This run uses the ASAP7 PDK with modified .lib files. The gates' delay, capacitance and power values were changed, so the results differ from those of the original ASAP7. The other PDK files (.lef, .gds, wire RC) are unchanged.

## src/rtl/fetch_unit_pkg.sv

```systemverilog
// Shared CPU definitions: opcodes, instruction field positions, fetch state
// encoding and the queue entry layout.
package fetch_unit_pkg;

   localparam int OPC_MSB  = 31;
   localparam int OPC_LSB  = 26;
   localparam int JIMM_MSB = 25;

   localparam logic [5:0] OP_NOP  = 6'b000000;
   localparam logic [5:0] OP_ADD  = 6'b000001;
   localparam logic [5:0] OP_SUB  = 6'b000010;
   localparam logic [5:0] OP_AND  = 6'b000011;
   localparam logic [5:0] OP_OR   = 6'b000100;
   localparam logic [5:0] OP_XOR  = 6'b000101;
   localparam logic [5:0] OP_LDI  = 6'b001000;
   localparam logic [5:0] OP_LD   = 6'b010000;
   localparam logic [5:0] OP_ST   = 6'b010001;
   localparam logic [5:0] OP_BRA  = 6'b010100;
   localparam logic [5:0] OP_JUMP = 6'b010101;
   localparam logic [5:0] OP_HALT = 6'b111111;

   typedef enum logic [1:0] {
      ST_IDLE  = 2'd0,
      ST_FETCH = 2'd1,
      ST_HALT  = 2'd2
   } fetch_state_e;

   typedef struct packed {
      logic [31:0] pc;
      logic [31:0] instr;
   } fetch_entry_t;

   function automatic logic is_jump(input logic [31:0] instr);
      return instr[OPC_MSB:OPC_LSB] == OP_JUMP;
   endfunction

   function automatic logic [31:0] jump_target(input logic [31:0] instr);
      return {6'b0, instr[JIMM_MSB:0]};
   endfunction

endpackage

```

## src/rtl/fetch_unit_inst_queue2.sv

```systemverilog
// Two-entry FIFO of {pc, instr}; entry 0 is always the head. Flush wins over
// push and pop in the same cycle.
module inst_queue2
   import fetch_unit_pkg::*;
(
   input  logic         clock,
   input  logic         reset_n,
   input  logic         push,
   input  fetch_entry_t push_entry,
   input  logic         pop,
   input  logic         flush,
   output logic         head_valid,
   output fetch_entry_t head,
   output logic [1:0]   count
);

   fetch_entry_t ent_q [2];
   fetch_entry_t ent_d [2];
   logic [1:0]   count_q;
   logic [1:0]   count_d;
   logic [1:0]   fill;

   // Slot the new entry lands in once this cycle's pop has shifted the queue.
   assign fill = count_q - {1'b0, pop};

   always_comb begin
      ent_d[0] = ent_q[0];
      ent_d[1] = ent_q[1];
      count_d  = count_q;
      if (flush) begin
         count_d = 2'd0;
      end else begin
         if (pop) begin
            ent_d[0] = ent_q[1];
         end
         if (push) begin
            if (fill == 2'd0) begin
               ent_d[0] = push_entry;
            end else begin
               ent_d[1] = push_entry;
            end
         end
         count_d = count_q + {1'b0, push} - {1'b0, pop};
      end
   end

   for (genvar gi = 0; gi < 2; gi++) begin : g_ent
      always_ff @(posedge clock or negedge reset_n) begin
         if (!reset_n) begin
            ent_q[gi] <= '0;
         end else begin
            ent_q[gi] <= ent_d[gi];
         end
      end
   end

   always_ff @(posedge clock or negedge reset_n) begin
      if (!reset_n) begin
         count_q <= 2'd0;
      end else begin
         count_q <= count_d;
      end
   end

   assign head_valid = (count_q != 2'd0);
   assign head       = ent_q[0];
   assign count      = count_q;

endmodule

```

## src/rtl/fetch_unit.sv

```systemverilog
// Instruction fetch sequencer: PC register, IDLE/FETCH/HALT control, JUMP
// predecode and the 2-entry instruction queue feeding decode.
module fetch_unit
   import fetch_unit_pkg::*;
#(
   parameter logic [31:0] RESET_PC  = 32'd0,
   parameter int unsigned MEM_WORDS = 25
)
(
   input  logic        clock,
   input  logic        reset_n,
   input  logic        start,
   input  logic        halt_req,
   input  logic        redirect_valid,
   input  logic [31:0] redirect_pc,
   output logic [31:0] mem_addr,
   input  logic [31:0] mem_data,
   output logic        inst_valid,
   output logic [31:0] inst_data,
   output logic [31:0] inst_pc,
   input  logic        inst_ready,
   output logic        busy,
   output logic        halted,
   output logic        pc_fault
);

   localparam logic [31:0] MEM_LIMIT = 32'(MEM_WORDS);

   fetch_state_e state_q, state_d;
   logic [31:0]  pc_q, pc_d;
   logic         busy_q, busy_d;
   logic         halted_q, halted_d;
   logic         pc_fault_q, pc_fault_d;

   logic         pop;
   logic         pc_in_range;
   logic         space;
   logic         flush;
   logic         fetch;
   logic [1:0]   q_count;
   fetch_entry_t push_entry;
   fetch_entry_t head;

   assign pop         = inst_valid & inst_ready;
   assign pc_in_range = (pc_q < MEM_LIMIT);
   assign space       = (q_count != 2'd2) || pop;
   assign flush       = redirect_valid && (state_q != ST_IDLE);
   assign fetch       = (state_q == ST_FETCH) && pc_in_range && !redirect_valid && space;
   assign push_entry  = {pc_q, mem_data};

   always_comb begin
      state_d    = state_q;
      pc_d       = pc_q;
      pc_fault_d = pc_fault_q;
      case (state_q)
         ST_IDLE: begin
            if (start) begin
               state_d = ST_FETCH;
            end
         end
         ST_FETCH: begin
            if (redirect_valid) begin
               pc_d = redirect_pc;
               if (halt_req) begin
                  state_d = ST_HALT;
               end
            end else begin
               if (fetch) begin
                  pc_d = is_jump(mem_data) ? jump_target(mem_data) : pc_q + 32'd1;
               end
               if (!pc_in_range) begin
                  state_d    = ST_HALT;
                  pc_fault_d = 1'b1;
               end else if (halt_req) begin
                  state_d = ST_HALT;
               end
            end
         end
         ST_HALT: begin
            if (redirect_valid) begin
               state_d    = ST_FETCH;
               pc_d       = redirect_pc;
               pc_fault_d = 1'b0;
            end
         end
         default: state_d = ST_IDLE;
      endcase
      busy_d   = (state_d == ST_FETCH);
      halted_d = (state_d == ST_HALT);
   end

   always_ff @(posedge clock or negedge reset_n) begin
      if (!reset_n) begin
         state_q    <= ST_IDLE;
         pc_q       <= RESET_PC;
         busy_q     <= 1'b0;
         halted_q   <= 1'b0;
         pc_fault_q <= 1'b0;
      end else begin
         state_q    <= state_d;
         pc_q       <= pc_d;
         busy_q     <= busy_d;
         halted_q   <= halted_d;
         pc_fault_q <= pc_fault_d;
      end
   end

   inst_queue2 u_queue (
      .clock      (clock),
      .reset_n    (reset_n),
      .push       (fetch),
      .push_entry (push_entry),
      .pop        (pop),
      .flush      (flush),
      .head_valid (inst_valid),
      .head       (head),
      .count      (q_count)
   );

   assign mem_addr  = pc_q;
   assign inst_data = head.instr;
   assign inst_pc   = head.pc;
   assign busy      = busy_q;
   assign halted    = halted_q;
   assign pc_fault  = pc_fault_q;

endmodule

```

## config.mk

```make
export PLATFORM = asap7
export DESIGN_NAME = fetch_unit
export DESIGN_NICKNAME = d
export VERILOG_FILES = /design/src/rtl/fetch_unit_pkg.sv /design/src/rtl/fetch_unit_inst_queue2.sv /design/src/rtl/fetch_unit.sv
export SDC_FILE = /design/constraint.sdc
export NUM_CORES = 1
export LEC_CHECK = 0
export BC_NLDM_LIB_FILES = /design/modified/asap7sc7p5t_AO_RVT_FF_nldm_211120.lib /design/modified/asap7sc7p5t_INVBUF_RVT_FF_nldm_220122.lib /design/modified/asap7sc7p5t_OA_RVT_FF_nldm_211120.lib /design/modified/asap7sc7p5t_SIMPLE_RVT_FF_nldm_211120.lib /design/modified/asap7sc7p5t_SEQ_RVT_FF_nldm_220123.lib
export BUFFER_PORTS_ARGS = -buffer_cell BUFx4_ASAP7_75t_R
export CELL_PAD_IN_SITES_DETAIL_PLACEMENT = 1
export CELL_PAD_IN_SITES_GLOBAL_PLACEMENT = 1
export CORE_MARGIN = 1
export CORE_UTILIZATION = 47
export CORNER = BC
export CTS_BUF_LIST = BUFx2_ASAP7_75t_R BUFx4_ASAP7_75t_R BUFx8_ASAP7_75t_R
export CTS_CLUSTER_SIZE = 28
export DETAILED_ROUTE_END_ITERATION = 6
export GPL_TIMING_DRIVEN = 1
export PLACE_DENSITY = 0.83
export SYNTH_ARGS = -nofsm -noshare
export SYNTH_HDL_FRONTEND = slang
export SYNTH_SLANG_ARGS = --single-unit
```

## constraint.sdc

```tcl
# times in ps, capacitances in fF
create_clock -name clock -period 375 [get_ports clock]
set_clock_uncertainty 20 [all_clocks]
set_input_delay 75 -clock clock [delete_from_list [all_inputs] [get_ports clock]]
set_output_delay 75 -clock clock [all_outputs]
set_load 1 [all_outputs]
```

## asap7_excerpts/config.mk

```make
# From asap7/config.mk (excerpt)
# A value set with ?= is a default, which the design's own settings replace.
export DONT_USE_CELLS          = *x1p*_ASAP7* *xp*_ASAP7*
export DONT_USE_CELLS          += SDF* ICG*
export IO_PLACER_H             ?= M4
export IO_PLACER_V             ?= M5
export PLACE_DENSITY ?= 0.60
export MIN_ROUTING_LAYER       ?= M2
export MIN_CLK_ROUTING_LAYER   ?= M4
export MAX_ROUTING_LAYER       ?= M7
```

## asap7_excerpts/tech.lef

```lef
# From asap7/lef/asap7_tech_1x_201209.lef (excerpt)
LAYER M2
  TYPE ROUTING ;
  DIRECTION HORIZONTAL ;
  WIDTH 0.018 ;
  PITCH 0.045 0.036 ;
END M2
LAYER M3
  TYPE ROUTING ;
  DIRECTION VERTICAL ;
  PITCH 0.036 ;
  WIDTH 0.018 ;
END M3
LAYER M4
  TYPE ROUTING ;
  DIRECTION HORIZONTAL ;
  PITCH 0.048 ;
  WIDTH 0.024 ;
END M4
LAYER M5
  TYPE ROUTING ;
  DIRECTION VERTICAL ;
  PITCH 0.048 ;
  WIDTH 0.024 ;
END M5
LAYER M6
  TYPE ROUTING ;
  DIRECTION HORIZONTAL ;
  PITCH 0.064 ;
  WIDTH 0.032 ;
END M6
LAYER M7
  TYPE ROUTING ;
  DIRECTION VERTICAL ;
  PITCH 0.064 ;
  WIDTH 0.032 ;
  TYPE ROUTING ;
  DIRECTION VERTICAL ;
END M7
# From asap7/lef/asap7sc7p5t_28_R_1x_220121a.lef (excerpt)
SITE asap7sc7p5t
  CLASS CORE ;
  SIZE 0.054 BY 0.270 ;
END asap7sc7p5t
```

## asap7_excerpts/setRC.tcl

```tcl
# From asap7/setRC.tcl (excerpt)
# kohm/um and fF/um, for estimates until the routed wires are extracted.
set_layer_rc -layer M2 -resistance 4.62311E-02 -capacitance 1.84542E-01
set_layer_rc -layer M3 -resistance 3.63251E-02 -capacitance 1.53955E-01
set_layer_rc -layer M4 -resistance 2.03083E-02 -capacitance 1.89434E-01
set_layer_rc -layer M5 -resistance 1.93005E-02 -capacitance 1.71593E-01
set_layer_rc -layer M6 -resistance 1.18619E-02 -capacitance 1.76146E-01
set_layer_rc -layer M7 -resistance 1.25311E-02 -capacitance 1.47030E-01
set_wire_rc -signal -resistance 3.23151E-02 -capacitance 1.73323E-01
set_wire_rc -clock -resistance 5.13971E-02 -capacitance 1.44549E-01
```

## asap7_excerpts/modified/cells.lib

```liberty
/* modified .lib (not the original values) */
/* Excerpt of the modified library that the flow read. It holds, for a selection of cell families,
   the type with the most instances after synthesis of the first run. It also covers part of the
   worst setup path after synthesis of the first run. Some of that path's arcs have their delay
   table, with only the index points near the path's slews and loads. Where several tables fit an
   arc's edges, the slowest sets its delay; tables that set no delay on this path are left out. The
   other tables are samples, cut to their first index points. Units and nominal conditions, the same
   in each file, are given once. Other cells, attributes and tables are omitted. */
/* /design/modified/asap7sc7p5t_AO_RVT_FF_nldm_211120.lib (modified) */
library (asap7sc7p5t_AO_RVT_FF_nldm_211120) {
  delay_model : table_lookup;
  capacitive_load_unit (1,ff);
  leakage_power_unit : "1pW";
  time_unit : "1ps";
  voltage_unit : "1V";
  input_threshold_pct_fall : 50;
  input_threshold_pct_rise : 50;
  nom_voltage : 0.77;
  output_threshold_pct_fall : 50;
  output_threshold_pct_rise : 50;
  slew_lower_threshold_pct_fall : 10;
  slew_lower_threshold_pct_rise : 10;
  slew_upper_threshold_pct_fall : 90;
  slew_upper_threshold_pct_rise : 90;
  lu_table_template (delay_template_7x7_x1) {
    variable_1 : input_net_transition;
    variable_2 : total_output_net_capacitance;
  }
  power_lut_template (power_template_7x7_x1) {
    variable_1 : input_transition_time;
    variable_2 : total_output_net_capacitance;
  }
  cell (AO21x2_ASAP7_75t_R) {
    area : 0.10206;
    pin (Y) {
      direction : output;
      function : "(A1 * A2) + (B)";
      timing () {
        related_pin : "B";
        timing_sense : positive_unate;
        timing_type : combinational;
        when : "(!A1 * A2)";
        cell_rise (delay_template_7x7_x1) {
          index_1 ("5, 10");
          index_2 ("1.44, 2.88, 5.76");
          values ( \
            "10.0491, 11.9728, 15.4208", \
            "11.3867, 13.3088, 16.7591" \
          );
        }
      }
    }
    pin (A1) {
      direction : input;
      capacitance : 0.663009;
    }
    pin (A2) {
      direction : input;
      capacitance : 0.680047;
    }
    pin (B) {
      direction : input;
      capacitance : 0.680318;
    }
  }
  cell (AOI221x1_ASAP7_75t_R) {
    area : 0.20412;
    leakage_power () {
      value : 63.65;
    }
    pin (Y) {
      direction : output;
      function : "(!A1 * !B1 * !C) + (!A1 * !B2 * !C) + (!A2 * !B1 * !C) + (!A2 * !B2 * !C)";
      internal_power () {
        related_pin : "C";
        when : "(!A1 * !A2 * !B1 * !B2)";
        rise_power (power_template_7x7_x1) {
          index_1 ("5, 10");
          index_2 ("0.72, 1.44");
          values ( \
            "0.454178, 0.459713", \
            "0.443081, 0.448804" \
          );
        }
      }
    }
    pin (A1) {
      direction : input;
      capacitance : 1.04396;
    }
    pin (A2) {
      direction : input;
      capacitance : 0.994789;
    }
    pin (B1) {
      direction : input;
      capacitance : 1.04652;
    }
    pin (B2) {
      direction : input;
      capacitance : 1.0028;
    }
    pin (C) {
      direction : input;
      capacitance : 1.02007;
    }
  }
}
/* /design/modified/asap7sc7p5t_INVBUF_RVT_FF_nldm_220122.lib (modified) */
library (asap7sc7p5t_INVBUF_RVT_FF_nldm_211120) {
  lu_table_template (delay_template_7x7_x1) {
    variable_1 : input_net_transition;
    variable_2 : total_output_net_capacitance;
  }
  power_lut_template (power_template_7x7_x1) {
    variable_1 : input_transition_time;
    variable_2 : total_output_net_capacitance;
  }
  cell (BUFx2_ASAP7_75t_R) {
    area : 0.0729;
    leakage_power () {
      value : 129.598;
    }
    pin (Y) {
      direction : output;
      function : "A";
      internal_power () {
        related_pin : "A";
        rise_power (power_template_7x7_x1) {
          index_1 ("5, 10");
          index_2 ("1.44, 2.88");
          values ( \
            "0.290646, 0.30391", \
            "0.281946, 0.293496" \
          );
        }
      }
    }
    pin (A) {
      direction : input;
      capacitance : 0.657828;
    }
  }
  cell (BUFx6f_ASAP7_75t_R) {
    area : 0.1458;
    pin (Y) {
      direction : output;
      function : "A";
      timing () {
        related_pin : "A";
        timing_sense : positive_unate;
        timing_type : combinational;
        cell_fall (delay_template_7x7_x1) {
          index_1 ("20, 40");
          index_2 ("5.76, 11.52");
          values ( \
            "16.2762, 18.7155", \
            "20.331, 22.8834" \
          );
        }
      }
    }
    pin (A) {
      direction : input;
      capacitance : 1.5198;
    }
  }
  cell (INVx1_ASAP7_75t_R) {
    area : 0.04374;
    leakage_power () {
      value : 53.1644;
    }
    pin (Y) {
      direction : output;
      function : "!A";
      timing () {
        related_pin : "A";
        timing_sense : negative_unate;
        timing_type : combinational;
        cell_rise (delay_template_7x7_x1) {
          index_1 ("5, 10, 20");
          index_2 ("0.72, 1.44");
          values ( \
            "4.53029, 6.25288", \
            "5.8195, 7.71972", \
            "7.64398, 10.168" \
          );
        }
      }
    }
    pin (A) {
      direction : input;
      capacitance : 0.731576;
    }
  }
}
/* /design/modified/asap7sc7p5t_OA_RVT_FF_nldm_211120.lib (modified) */
library (asap7sc7p5t_OA_RVT_FF_nldm_211120) {
  lu_table_template (delay_template_7x7_x1) {
    variable_1 : input_net_transition;
    variable_2 : total_output_net_capacitance;
  }
  cell (OA21x2_ASAP7_75t_R) {
    area : 0.10206;
    leakage_power () {
      value : 145.623;
    }
    pin (Y) {
      direction : output;
      function : "(A1 * B) + (A2 * B)";
      timing () {
        related_pin : "A1";
        timing_sense : positive_unate;
        timing_type : combinational;
        cell_rise (delay_template_7x7_x1) {
          index_1 ("5, 10");
          index_2 ("1.44, 2.88");
          values ( \
            "14.9911, 17.4166", \
            "16.3919, 18.818" \
          );
        }
      }
    }
    pin (A1) {
      direction : input;
      capacitance : 0.686376;
    }
    pin (A2) {
      direction : input;
      capacitance : 0.719824;
    }
    pin (B) {
      direction : input;
      capacitance : 0.706316;
    }
  }
}
/* /design/modified/asap7sc7p5t_SIMPLE_RVT_FF_nldm_211120.lib (modified) */
library (asap7sc7p5t_SIMPLE_RVT_FF_nldm_250407) {
  lu_table_template (delay_template_7x7) {
    variable_1 : input_net_transition;
    variable_2 : total_output_net_capacitance;
  }
  cell (AND3x1_ASAP7_75t_R) {
    area : 0.08748;
    cell_leakage_power : 101.237;
    leakage_power () {
      value : 101.237;
    }
    pin (Y) {
      direction : output;
      function : "(A * B * C)";
      timing () {
        related_pin : "A";
        timing_sense : positive_unate;
        timing_type : combinational;
        cell_rise (delay_template_7x7) {
          index_1 ("5, 10, 20");
          index_2 ("0.72, 1.44, 2.88");
          values ( \
            "16.0344, 18.6404, 23.0903", \
            "17.3127, 19.9042, 24.3472", \
            "19.8466, 22.4517, 26.9087" \
          );
        }
      }
    }
    pin (A) {
      direction : input;
      capacitance : 0.653322;
    }
    pin (B) {
      direction : input;
      capacitance : 0.612447;
    }
    pin (C) {
      direction : input;
      capacitance : 0.645417;
    }
  }
  cell (NAND2x1_ASAP7_75t_R) {
    area : 0.08748;
    cell_leakage_power : 75.9437;
    leakage_power () {
      value : 75.9437;
    }
    pin (Y) {
      direction : output;
      function : "(!A) + (!B)";
      timing () {
        related_pin : "A";
        timing_sense : negative_unate;
        timing_type : combinational;
        cell_rise (delay_template_7x7) {
          index_1 ("5, 10");
          index_2 ("0.72, 1.44, 2.88");
          values ( \
            "9.38348, 11.8062, 16.5157", \
            "11.3667, 13.8039, 18.5454" \
          );
        }
      }
    }
    pin (A) {
      direction : input;
      capacitance : 1.43504;
    }
    pin (B) {
      direction : input;
      capacitance : 1.43713;
    }
  }
  cell (NOR2x1_ASAP7_75t_R) {
    area : 0.08748;
    cell_leakage_power : 69.7268;
    leakage_power () {
      value : 69.7268;
    }
    pin (Y) {
      direction : output;
      function : "(!A * !B)";
      timing () {
        related_pin : "A";
        timing_sense : negative_unate;
        timing_type : combinational;
        cell_rise (delay_template_7x7) {
          index_1 ("5, 10");
          index_2 ("0.72, 1.44");
          values ( \
            "6.72714, 8.60009", \
            "7.93548, 9.86821" \
          );
        }
      }
    }
    pin (A) {
      direction : input;
      capacitance : 1.64505;
    }
    pin (B) {
      direction : input;
      capacitance : 1.66733;
    }
  }
  cell (OR3x1_ASAP7_75t_R) {
    area : 0.08748;
    cell_leakage_power : 69.1664;
    leakage_power () {
      value : 69.1664;
    }
    pin (Y) {
      direction : output;
      function : "(A) + (B) + (C)";
    }
    pin (A) {
      direction : input;
      capacitance : 0.862877;
    }
    pin (B) {
      direction : input;
      capacitance : 0.809407;
    }
    pin (C) {
      direction : input;
      capacitance : 0.853074;
    }
  }
  cell (OR4x1_ASAP7_75t_R) {
    area : 0.10206;
    pin (Y) {
      direction : output;
      function : "(A) + (B) + (C) + (D)";
      timing () {
        related_pin : "D";
        timing_sense : positive_unate;
        timing_type : combinational;
        cell_fall (delay_template_7x7) {
          index_1 ("10, 20");
          index_2 ("0.72, 1.44");
          values ( \
            "29.1624, 32.3543", \
            "30.8342, 34.0349" \
          );
        }
      }
    }
    pin (A) {
      direction : input;
      capacitance : 0.867148;
    }
    pin (B) {
      direction : input;
      capacitance : 0.810011;
    }
    pin (C) {
      direction : input;
      capacitance : 0.808281;
    }
    pin (D) {
      direction : input;
      capacitance : 0.832185;
    }
  }
  cell (OR5x2_ASAP7_75t_R) {
    area : 0.13122;
    pin (Y) {
      direction : output;
      function : "(A) + (B) + (C) + (D) + (E)";
      timing () {
        related_pin : "E";
        timing_sense : positive_unate;
        timing_type : combinational;
        cell_fall (delay_template_7x7) {
          index_1 ("5, 10");
          index_2 ("2.88, 5.76, 11.52");
          values ( \
            "46.9977, 53.3514, 63.6102", \
            "47.9652, 54.3139, 64.5745" \
          );
        }
      }
    }
    pin (A) {
      direction : input;
      capacitance : 0.748787;
    }
    pin (B) {
      direction : input;
      capacitance : 0.689757;
    }
    pin (C) {
      direction : input;
      capacitance : 0.687131;
    }
    pin (D) {
      direction : input;
      capacitance : 0.686968;
    }
    pin (E) {
      direction : input;
      capacitance : 0.742372;
    }
  }
  cell (TIEHIx1_ASAP7_75t_R) {
    area : 0.04374;
    cell_leakage_power : 0.942682;
    leakage_power () {
      value : 0.942682;
    }
    pin (H) {
      direction : output;
      function : "1";
    }
  }
  cell (XNOR2x2_ASAP7_75t_R) {
    area : 0.16038;
    cell_leakage_power : 146.647;
    leakage_power () {
      value : 146.647;
    }
    pin (Y) {
      direction : output;
      function : "(A * B) + (!A * !B)";
      timing () {
        related_pin : "A";
        timing_sense : non_unate;
        timing_type : combinational;
        cell_rise (delay_template_7x7) {
          index_1 ("5, 10, 20");
          index_2 ("1.44, 2.88");
          values ( \
            "22.3941, 24.8429", \
            "23.642, 26.0966", \
            "25.8259, 28.2774" \
          );
        }
      }
    }
    pin (A) {
      direction : input;
      capacitance : 1.26622;
    }
    pin (B) {
      direction : input;
      capacitance : 1.18678;
    }
  }
}
/* /design/modified/asap7sc7p5t_SEQ_RVT_FF_nldm_220123.lib (modified) */
library (asap7sc7p5t_SEQ_RVT_FF_nldm_220123) {
  lu_table_template (delay_template_7x7) {
    variable_1 : input_net_transition;
    variable_2 : total_output_net_capacitance;
  }
  power_lut_template (passive_power_template_7x1) {
    variable_1 : input_transition_time;
  }
  cell (DFFASRHQNx1_ASAP7_75t_R) {
    area : 0.37908;
    leakage_power () {
      value : 228.805;
    }
    pin (QN) {
      direction : output;
      function : "IQN";
      timing () {
        related_pin : "CLK";
        timing_sense : non_unate;
        timing_type : rising_edge;
        cell_fall (delay_template_7x7) {
          index_1 ("5, 10");
          index_2 ("1.44, 2.88, 5.76");
          values ( \
            "48.5288, 56.1079, 67.6679", \
            "50.3735, 57.9534, 69.5099" \
          );
        }
      }
    }
    pin (CLK) {
      direction : input;
      capacitance : 0.654098;
      internal_power () {
        when : "(!D * !RESETN * !SETN * !QN)";
        rise_power (passive_power_template_7x1) {
          index_1 ("5, 10");
          values ( \
            "0.625515, 0.616464" \
          );
        }
      }
    }
    pin (D) {
      direction : input;
      capacitance : 0.810458;
    }
    pin (RESETN) {
      direction : input;
      capacitance : 1.04378;
    }
    pin (SETN) {
      direction : input;
      capacitance : 1.5138;
    }
    ff (IQN,IQNN) {
      clear : "!SETN";
      clocked_on : "CLK";
      next_state : "!D";
      preset : "!RESETN";
    }
  }
}
```

The following results are with the modified .lib, not the original.
# ---- Cells and area after synthesis of the first run, for the excerpt's cell types
# cell count total_area_um2
set synth_cells_by_type {}
lappend synth_cells_by_type {DFFASRHQNx1 165 62.548}
lappend synth_cells_by_type {INVx1 141 6.167}
lappend synth_cells_by_type {BUFx2 108 7.873}
lappend synth_cells_by_type {OA21x2 61 6.226}
lappend synth_cells_by_type {NAND2x1 52 4.549}
lappend synth_cells_by_type {AND3x1 50 4.374}
lappend synth_cells_by_type {AOI221x1 38 7.757}
lappend synth_cells_by_type {NOR2x1 36 3.149}
lappend synth_cells_by_type {OR3x1 15 1.312}
lappend synth_cells_by_type {OR4x1 12 1.225}
lappend synth_cells_by_type {XNOR2x2 8 1.283}
lappend synth_cells_by_type {BUFx6f 5 0.729}
lappend synth_cells_by_type {AO21x2 2 0.204}
lappend synth_cells_by_type {OR5x2 1 0.131}
lappend synth_cells_by_type {TIEHIx1 1 0.044}
lappend synth_cells_by_type {{types not in the excerpt (27)} 187 21.447}
lappend synth_cells_by_type {{all cells} 882 129.018}

# ---- Cell delays on the worst setup path before layout of the first run
# Ideal clock, no wire load.
dict set report synth_launch {
  kind {reg2reg}
  launch_clk_at_ps 0.0
}
# cell pins edge_in_out in_slew_ps fanout output_load_fF arc_delay_ps t_out_ps
set synth_path_arcs {}
lappend synth_path_arcs {DFFASRHQNx1 {CLK to QN} {rise to fall} 0.0 1 1.52 47.1 47.1}
lappend synth_path_arcs {BUFx6f {A to Y} {fall to fall} 23.4 9 8.10 18.0 65.0}
lappend synth_path_arcs {OR5x2 {E to Y} {fall to fall} 9.7 7 6.29 55.2 120.2}
lappend synth_path_arcs {OR5x1 {D to Y} {fall to fall} 29.9 2 2.38 46.1 166.4}
lappend synth_path_arcs {BUFx6f {A to Y} {fall to fall} 22.9 10 10.32 18.8 185.2}
lappend synth_path_arcs {OR3x1 {A to Y} {fall to fall} 11.3 2 1.91 26.1 211.3}
lappend synth_path_arcs {OR4x1 {D to Y} {fall to fall} 16.1 1 1.17 32.2 243.4}
lappend synth_path_arcs {AOI21x1 {A2 to Y} {fall to rise} 14.4 1 0.67 8.0 251.5}
lappend synth_path_arcs {AO21x2 {B to Y} {rise to rise} 9.2 1 0.81 10.3 261.8}
dict set report synth_capture {
  t_arrival_ps 261.8
  required_ps 337.5
  path_slack_ps 75.7
}

The following results are with the modified .lib, not the original.
==> results of run 1 <==
sequential cells by signal (all words and copies together), names as in the netlist:
name           count
mem_addr          32
busy               1
u_queue.ent_q     64
pc_fault           1
halted             1
u_queue.head      64
u_queue.count      2
worst register-to-register path: stages, from the launching register on:
cell	delay, ps
DFFASRHQNx1	79
AND4x1	33
NAND2x1	17
OR4x1	44
OR3x2	37
BUFx6f	18
NAND2x1	50
OA21x2	18
cell usage after synthesis, drive strengths merged:
cell type and number:
AND2 13, AND3 50, AND4 21, AND5 4
AO21 35, AO22 5, AO221 6, AO32 1
AOI21 10, AOI211 1, AOI22 2, AOI221 38
BUF 125, DFFASRHQN 165, INV 141, NAND2 53
NAND3 3, NOR2 36, NOR3 2, OA21 61
OA211 9, OA22 1, OAI21 19, OAI22 30
OR2 3, OR3 19, OR4 14, OR5 4
TIEHI 1, XNOR2 9, XOR2 1
per-stage QoR:
stage / hold WS [ps] / area, um^2 / util [%] / instances / setup slack (ps)
after floorplan: 24.59 / 136.2 / - / 1046 / 75.68
after global placement: 25.82 / 150.2 / 55.18 / 1240 / 57.56
after detailed placement: 26.11 / 150.2 / 55.18 / 1240 / 55.21
after CTS: 5.024 / 155.4 / 57.09 / 1272 / 51.64
after global routing: 2.340 / 155.4 / 57.09 / 1272 / 39.01
final: 1.330 / 155.4 / 57.09 / 1272 / 42.97
final cells by class:
type | count | area (um^2) | share of cell area [%]
flip-flops and latches | 165 | 62.55 | 40.26
multi-input cells | 450 | 50.56 | 32.54
repair buffers | 197 | 20.11 | 12.94
tie cells | 165 | 7.217 | 4.645
inverters | 141 | 6.167 | 3.969
well taps | 122 | 3.558 | 2.290
clock buffers | 17 | 2.901 | 1.867
clock inverters | 15 | 2.318 | 1.492
report_power, final:
part / total, mW / switching, mW / internal, mW
logic: 0.912 / 0.376 / 0.536
registers: 1.41 / 0.122 / 1.29
clock network: 0.626 / 0.331 / 0.296
total: 2.95 / 0.828 / 2.12
cells by family after synthesis:
kind of cell,count (synthesis)
buffers and inverters,266
and+or+nand+nor,222
AOI/OAI and AO/OA,218
DFF,165
xor gates and xnor gates,10
other,1
path summary, 6_finish.rpt:
path                                                from                            end  slack (ps)
setup / recovery                mem_addr[17]$_DFFE_PN0P_  u_queue.ent_q[12]$_DFFE_PN0P_          43
hold / removal                                   reset_n  u_queue.ent_q[56]$_DFFE_PN0P_           1
setup reg to reg                mem_addr[17]$_DFFE_PN0P_  u_queue.ent_q[12]$_DFFE_PN0P_          43
hold reg to reg            u_queue.ent_q[49]$_DFFE_PN0P_   u_queue.head[49]$_DFFE_PN0N_          25
max in group asynchronous                        reset_n   u_queue.ent_q[8]$_DFFE_PN0P_         238
min in group clock                           mem_data[8]   u_queue.ent_q[8]$_DFFE_PN0P_          10
layer usage:
layer	routed length [um]	up-vias	GRT usage, %	part of all wire [%]
M7	0	-	0	0
M6	0	0	0	0
M5	82	0	2.626	2.8
M4	335	100	3.853	12
M3	1451	590	21.14	50
M2	1033	4982	23.22	36
M1	-	3258	-	-
==> flow_summary.yaml, run 1 <==
clocking:
  ctsResizeCount: 0
  cts.clk_slew.worst_paths_ps: 16
  htree_levels: 4
  cts_tree: "done"
  hold_buffers: 0
  clock_sinks: 165
  clk_latency_ps: 58
  cts_made_buffers: 17
  cts.path.max_buffers: 2
  cts_root_buffer: "BUFx4"
  cts_setup_buffers: 0
synth:
  yosys.area_share.xor_xnor_pct: 1.254
  postSynthCellCount: 882
  synth.avg_cell_area_um2: 0.1463
  ys_warn_count: 1
  ys_top_cells_by_area: "DFFASRHQNx1 48%, BUFx2 6.1%, AOI221x1 6.0%, OA21x2 4.8%, INVx1 4.8%"
  netlist_area_um2: 129.0
  synth.distinct_cells: 42
  synth-adder-area-share_pct: 0
  netlist.area_leader.share_pct: 48.48
  yosysTopAreaCell: "DFFASRHQNx1"
  synthSimpleGateAreaFrac_pct: 16.10
  synth-compound-area-share_pct: 21.82
  ys_ff_latch: 165
  synth_comb_area_leader: "compound AO/OA/AOI/OAI gates"
  ys_seq_area_share_pct: 48.48
floorplanning:
  initial_utilization_pct: 47.41
  die_h_um: 18.57
  core_area_um2: 272.2
  die_w_um: 18.57
  placement_rows: 61
  io_pins: 170
  dieArea_um2: 344.8
route:
  postRouteAntennaNets: 0
  drc: 0
  routed_via_density: 7.020
  drt_wl_total_um: 2903
  routedWlPerCell_um: 2.282
  vias: 8930
  first_pass_iters: 4
  drtIter0Drc: 214
setup_path:
  cpPeakStageDelay_ps: 79
  cp.required_ps: 396
  crit_path_max_fanout: 33
  worst-path-buf-inv: 1
  worstSetupPathType: "flip-flop to flip-flop"
  path_cells: "AND4x1 > NAND2x1 > OR4x1 > OR3x2 > BUFx6f > NAND2x1 > OA21x2"
  cpMostUsedCell: "NAND2x1"
  path_delay_family: "simple AND/OR/NAND/NOR gates"
  critical_path_depth: 7
  end_kind: "flip-flop"
  crit_path_start_kind: "flip-flop"
  r2r_cells: 7
  crit_slowest_cell: "DFFASRHQNx1"
  cp.arrival_ps: 353
final_layout:
  area_delta_synth_final_pct: 20.43
  fillers: 1878
  layout_common_cells: "170 x BUFx4, 165 x DFFASRHQNx1, 165 x TIEHIx1, 141 x INVx1, 61 x OA21x2"
  fin_nets: 1207
  drive_above_1_share_pct: 29.30
  final_common_cell: "BUFx4"
  diodes: 0
power:
  leakage_nw: 114.6
  power.density_mw_per_mm2: 18990
  total_power_mw: 2.951
  ir_worst_vdd_uv: 9082
run:
  maxCapViolCount: 0
global_route:
  overflow: 0
  grt_max_degree: 50
  grt_pass1_wl_um: 4546
  grtUsageTotal_pct: 10.34
  grt_pass1_vias: 8553
timing:
  setup_tns_ps: 0
  finalSetupViolCount: 0
  period_needed_ps: 332.0
  clock.fmax_mhz: 3012
  relSlewSlack_pct: 59.47
  worst_pin_slew_ps: 129.7
  drv_slew: 0
  rsz0062_at_grt: "false"
  period_share_pct: 88.54
  hold_violations: 0
run_status:
  status: "finished, final reports clean"
placement:
  portBuffers: 169
  gp_congestion: 0.5600
  hpwl_um: 2175
worst_hold_path:
  hold_path.class: "input pin to asynchronous set/reset pin"
Power figures use the tool's default switching activity.
==> run 2, diff against run 1 <==
--- a/config.mk
+++ b/config.mk
@@ -9,7 +9,7 @@
 export BUFFER_PORTS_ARGS = -buffer_cell BUFx4_ASAP7_75t_R
 export CELL_PAD_IN_SITES_DETAIL_PLACEMENT = 1
 export CELL_PAD_IN_SITES_GLOBAL_PLACEMENT = 1
-export CORE_MARGIN = 1
+export CORE_MARGIN = 3
 export CORE_UTILIZATION = 47
 export CORNER = BC
 export CTS_BUF_LIST = BUFx2_ASAP7_75t_R BUFx4_ASAP7_75t_R BUFx8_ASAP7_75t_R
The following results are with the modified .lib, not the original.
==> run 2 against run 1 <==
Compared with the run above:
- sequential share of layout area about the same
- non-clock buffer count up 1
- flip-flop and latch count unchanged
- final area about the same
==> flow_summary.yaml, run 2 (same netlist as run 1, synthesis figures left out) <==
clocking:
  cts_root_buffer: "BUFx4"
  cts_setup_buffers: 0
  clk_latency_ps: 57
  hold_buffers: 0
  clock_sinks: 165
  cts.path.max_buffers: 2
  ctsResizeCount: 0
  cts.clk_slew.worst_paths_ps: 16
  cts_made_buffers: 17
  cts_tree: "done"
  htree_levels: 4
route:
  routedWlPerCell_um: 2.578
  first_pass_iters: 4
  vias: 8939
  drtIter0Drc: 201
  routed_via_density: 7.033
  drc: 0
  postRouteAntennaNets: 0
  drt_wl_total_um: 3277
final_layout:
  final_area_um2: 155.5
  drive_above_1_share_pct: 29.37
  stdcell_count: 1271
  final_common_cell: "BUFx4"
  fin_nets: 1208
  diodes: 0
  fillers: 1884
  layout_common_cells: "170 x BUFx4, 165 x DFFASRHQNx1, 165 x TIEHIx1, 141 x INVx1, 61 x OA21x2"
  area_delta_synth_final_pct: 20.51
setup_path:
  cpPeakStageDelay_ps: 84
  worstSetupPathType: "flip-flop to flip-flop"
  path_delay_family: "simple AND/OR/NAND/NOR gates"
  crit_path_max_fanout: 37
  end_kind: "flip-flop"
  worst-path-buf-inv: 1
  cp.arrival_ps: 351
  crit_path_start_kind: "flip-flop"
  cp.required_ps: 392
  rrSetupSlack_ps: 41
  path_cells: "AND4x1 > AND5x1 > NAND3x1 > OR3x1 > BUFx3 > AND3x1 > AOI221x1"
  crit_slowest_cell: "DFFASRHQNx1"
floorplanning:
  core_area_um2: 267.7
  placement_rows: 60
  dieArea_um2: 509.3
  initial_utilization_pct: 48.20
  io_pins: 170
  die_w_um: 22.57
  die_h_um: 22.57
timing:
  worst_pin_slew_ps: 134.4
  finalSetupViolCount: 0
  relSlewSlack_pct: 58.01
  fin_ws_ps: 41.02
  clock.fmax_mhz: 2994
  setup_tns_ps: 0
  drv_slew: 0
  rsz0062_at_grt: "false"
  period_share_pct: 89.06
  hold_violations: 0
  period_needed_ps: 334.0
placement:
  gp_congestion: 0.5544
  dpl_cell_area_um2: 150.2
  portBuffers: 169
  dp_slack_ps: 52.05
  dp.cells: 1239
  hpwl_um: 2555
power:
  power.density_mw_per_mm2: 19080
  ir_worst_vdd_uv: 7163
  leakage_nw: 114.9
global_route:
  grt_pass1_wl_um: 4981
  grt_pass1_vias: 8314
  overflow: 0
  grtUsageTotal_pct: 7.718
  grt_max_degree: 61
run:
  maxCapViolCount: 0
run_status:
  status: "finished, final reports clean"
worst_hold_path:
  hold_path.class: "input pin to asynchronous set/reset pin"
-- run 2: cell types whose count changed in the layout (fill, tap and decap cells not counted), sizes merged --
cell,before,now
INV,152,150
BUF,214,217
-- run 2: metal layers --
metal,routed length [um],vias to the layer above,global-route usage [%]
M1,-,3259,-
M2,1153,4968,16.41
M3,1518,595,14.67
M4,450,117,4.310
M5,154,0,2.591
M6,0,0,0
M7,0,-,0
-- run 2: worst paths after layout --
path | start | endpoint | depth (start not counted)
max in group asynchronous | reset_n | mem_addr[10]$_DFFE_PN0P_ | 2
setup / recovery | mem_addr[15]$_DFFE_PN0P_ | u_queue.head[14]$_DFFE_PN0N_ | 7
min in group clock | mem_data[10] | u_queue.ent_q[10]$_DFFE_PN0P_ | 2
hold / removal | reset_n | u_queue.head[53]$_DFFE_PN0N_ | 1
setup reg to reg | mem_addr[15]$_DFFE_PN0P_ | u_queue.head[14]$_DFFE_PN0N_ | 7
hold reg to reg | u_queue.ent_q[47]$_DFFE_PN0P_ | u_queue.head[47]$_DFFE_PN0N_ | 1
-- run 2: cell type report --
cell class,count,area [um^2],area share [%]
repair buffers,198,20.25,13.03
clock buffers,19,3.047,1.960
well taps,120,3.499,2.251
inverters,141,6.167,3.967
flip-flops and latches,165,62.55,40.23
clock inverters,13,2.187,1.407
tie cells,165,7.217,4.642
multi-input cells,450,50.56,32.52
-- run 2: metrics by stage --
stage          power, mW  utilization, %  hold slack, ps
2_1_floorplan      2.087               -           24.59
3_3_place_gp       2.358           56.13           25.75
3_5_place_dp       2.364           56.13           26.12
4_1_cts            2.980           58.08           10.11
5_1_grt            3.038           58.08           3.269
6_report           2.967           58.08           8.201
-- run 2: power breakdown --
group | leakage [nW] | switching, mW | internal, mW | total [mW]
registers | 25.0 | 0.125 | 1.29 | 1.42
clock network | 5.71 | 0.331 | 0.303 | 0.634
logic | 84.2 | 0.377 | 0.540 | 0.917
total | 115 | 0.833 | 2.13 | 2.97
==> run 3, diff against run 2 <==
--- a/config.mk
+++ b/config.mk
@@ -10,13 +10,13 @@
 export CELL_PAD_IN_SITES_DETAIL_PLACEMENT = 1
 export CELL_PAD_IN_SITES_GLOBAL_PLACEMENT = 1
 export CORE_MARGIN = 3
-export CORE_UTILIZATION = 47
+export CORE_UTILIZATION = 42
 export CORNER = BC
 export CTS_BUF_LIST = BUFx2_ASAP7_75t_R BUFx4_ASAP7_75t_R BUFx8_ASAP7_75t_R
 export CTS_CLUSTER_SIZE = 28
 export DETAILED_ROUTE_END_ITERATION = 6
 export GPL_TIMING_DRIVEN = 1
-export PLACE_DENSITY = 0.83
+export PLACE_DENSITY = 0.78
 export SYNTH_ARGS = -nofsm -noshare
 export SYNTH_HDL_FRONTEND = slang
 export SYNTH_SLANG_ARGS = --single-unit
==> constraint.sdc (replaced) <==
# times in ps, capacitances in fF
create_clock -name clock -period 300 [get_ports clock]
set_clock_uncertainty 20 [all_clocks]
set_input_delay 60 -clock clock [delete_from_list [all_inputs] [get_ports clock]]
set_output_delay 60 -clock clock [all_outputs]
set_load 1 [all_outputs]
The following results are with the modified .lib, not the original.
==> run 3 against run 2 <==
Compared with the run above:
- global-route usage fell by 0.40 points
- worst hold slack got worse by 2.6 ps
- final cell count rose by 7.1%
- critical path type unchanged
- sequential share of layout area fell by 2.1 points
- clock power up 29%
- critical path depth stayed put
- die area up 8.7%
- non-clock buffer count increased by 82
- largest power group unchanged
- count of clock-buffer cells in the layout shrank 2
- via count is 4.2% higher
==> flow_summary.yaml, run 3 (same netlist as run 1, synthesis figures left out) <==
run_status:
  status: "finished, final reports clean"
clocking:
  clock_sinks: 165
  cts_made_buffers: 17
  clk_latency_ps: 58
  cts_tree: "done"
  cts.path.max_buffers: 2
  cts_root_buffer: "BUFx4"
  htree_levels: 4
  cts_setup_buffers: 0
  cts.clk_slew.worst_paths_ps: 19
final_layout:
  diodes: 0
  layout_common_cells: "171 x BUFx4, 165 x DFFASRHQNx1, 165 x TIEHIx1, 141 x INVx1, 61 x OA21x2"
  fin_nets: 1290
  fin_util_pct: 54.21
  area_delta_synth_final_pct: 27.02
  final_common_cell: "BUFx4"
  fillers: 2045
  drive_above_1_share_pct: 34.14
route:
  wl_m4_um: 448
  wl_m2_um: 1198
  routed_via_density: 6.846
  routedWlPerCell_um: 2.492
  first_pass_iters: 4
  vias: 9318
  drt_wl_total_um: 3391
  drtIter0Drc: 179
  drc: 0
  postRouteAntennaNets: 0
  m3_length_um: 1585
global_route:
  grt_max_degree: 53
  overflow: 0
  grt_pass1_wl_um: 5154
  grtUsageTotal_pct: 7.320
  grt_pass1_vias: 8979
floorplanning:
  die_w_um: 23.53
  die_h_um: 23.53
  core_area_um2: 302.3
  initial_utilization_pct: 42.67
  dieArea_um2: 553.5
  placement_rows: 64
  io_pins: 170
setup_path:
  rrSetupSlack_ps: 2
  r2r_cells: 7
  worstSetupPathType: "flip-flop to flip-flop"
  path_cells: "AND4x1 > AND5x1 > NAND3x1 > OR3x2 > BUFx6f > AND3x1 > AOI221x1"
  critPathCapture: "u_queue.head[20]$_DFFE_PN0N_"
  crit_path_max_fanout: 27
  rr_endpoint: "u_queue.head[20]$_DFFE_PN0N_"
  timing.critical_path.from: "mem_addr[15]$_DFFE_PN0P_"
  end_kind: "flip-flop"
  crit_slowest_cell: "DFFASRHQNx1"
  crit_path_start_kind: "flip-flop"
  r2r-start: "mem_addr[15]$_DFFE_PN0P_"
  cpPeakStageDelay_ps: 66
  cp.arrival_ps: 316
  cp.required_ps: 318
worst_hold_path:
  hold_path.class: "input pin to flip-flop"
  whs_path_depth: 3
run:
  maxCapViolCount: 0
power:
  power.density_mw_per_mm2: 23490
  leakage_nw: 126.2
  ir_worst_vdd_uv: 6616
timing:
  relSlewSlack_pct: 30.91
  fin_ws_ps: 2.128
  finalSetupViolCount: 0
  rsz0062_at_grt: "false"
  period_needed_ps: 297.9
  hold_violations: 0
  worst_pin_slew_ps: 221.1
  clock.fmax_mhz: 3357
  drv_slew: 0
  setup_tns_ps: 0
  period_share_pct: 99.29
placement:
  portBuffers: 169
  gp_congestion: 0.5638
  hpwl_um: 2627
  dp_slack_ps: 11.60
-- run 3: changes by cell type in the layout (fill, tap and decap cells not counted), sizes merged --
cell | before | now
INV | 150 | 149
CKINVDC | 4 | 7
BUF | 217 | 297
-- run 3: power breakdown --
| part | switching [mW] | internal, mW |
|---|---|---|
| combinational | 0.564 | 0.768 |
| sequential | 0.0875 | 1.61 |
| clock | 0.437 | 0.380 |
-- run 3: what timing repair did --
action / 4_1_cts / 5_1_grt
hold buffers: 45 / 1
resized for setup: 0 / 2
setup endpoints to repair: 0 / 18
endpoints found under the hold margin: 79 / 1
-- run 3: metrics by stage --
stage	std cells	total power, mW	instance area, um^2	hold WS (ps)
after floorplan	1046	2.609	136.2	19.72
after global placement	1282	3.053	154.4	25.97
after detailed placement	1282	3.058	154.4	26.25
after CTS	1359	3.867	163.6	1.656
after global routing	1361	3.939	163.9	1.534
final	1361	3.849	163.9	5.646
-- run 3: area by class of cell --
| type | instances | area, um^2 | share of cell area (%) |
|---|---|---|---|
| flip-flops and latches | 165 | 62.55 | 38.17 |
| multi-input cells | 450 | 50.58 | 30.86 |
| repair buffers | 280 | 27.64 | 16.87 |
| tie cells | 165 | 7.217 | 4.404 |
| inverters | 141 | 6.167 | 3.763 |
| well taps | 128 | 3.732 | 2.278 |
| clock inverters | 15 | 3.091 | 1.886 |
| clock buffers | 17 | 2.901 | 1.770 |
-- run 3: how the worst min path moves through the flow --
| stage | from | endpoint | slack, ps |
|---|---|---|---|
| 2_1_floorplan | reset_n | busy$_DFF_PN0_ | 20 |
| 3_3_place_gp | u_queue.head[40]$_DFFE_PN0N_ | u_queue.head[40]$_DFFE_PN0N_ | 26 |
| 3_5_place_dp | u_queue.head[38]$_DFFE_PN0N_ | u_queue.head[38]$_DFFE_PN0N_ | 26 |
| 4_1_cts | redirect_pc[25] | mem_addr[25]$_DFFE_PN0P_ | 2 |
| 5_1_grt | redirect_pc[9] | mem_addr[9]$_DFFE_PN0P_ | 2 |
| 6_report | mem_data[12] | u_queue.ent_q[12]$_DFFE_PN0P_ | 6 |
-- run 3: per-layer routing --
layer | part of all wire [%] | vias up | track usage [%]
M7 | 0 | - | 0
M4 | 13 | 106 | 4.260
M3 | 47 | 550 | 14.00
M2 | 35 | 5236 | 15.20
M5 | 4.4 | 2 | 2.475
M6 | 0.24 | 0 | 0
M1 | - | 3424 | -
-- run 3: worst max-delay path: cells and delay by family (launching register included) --
kind            cells  cell delay (ps)
simple gates        5              147
buf+inv             1               19
flops               1               66
compound gates      1                9
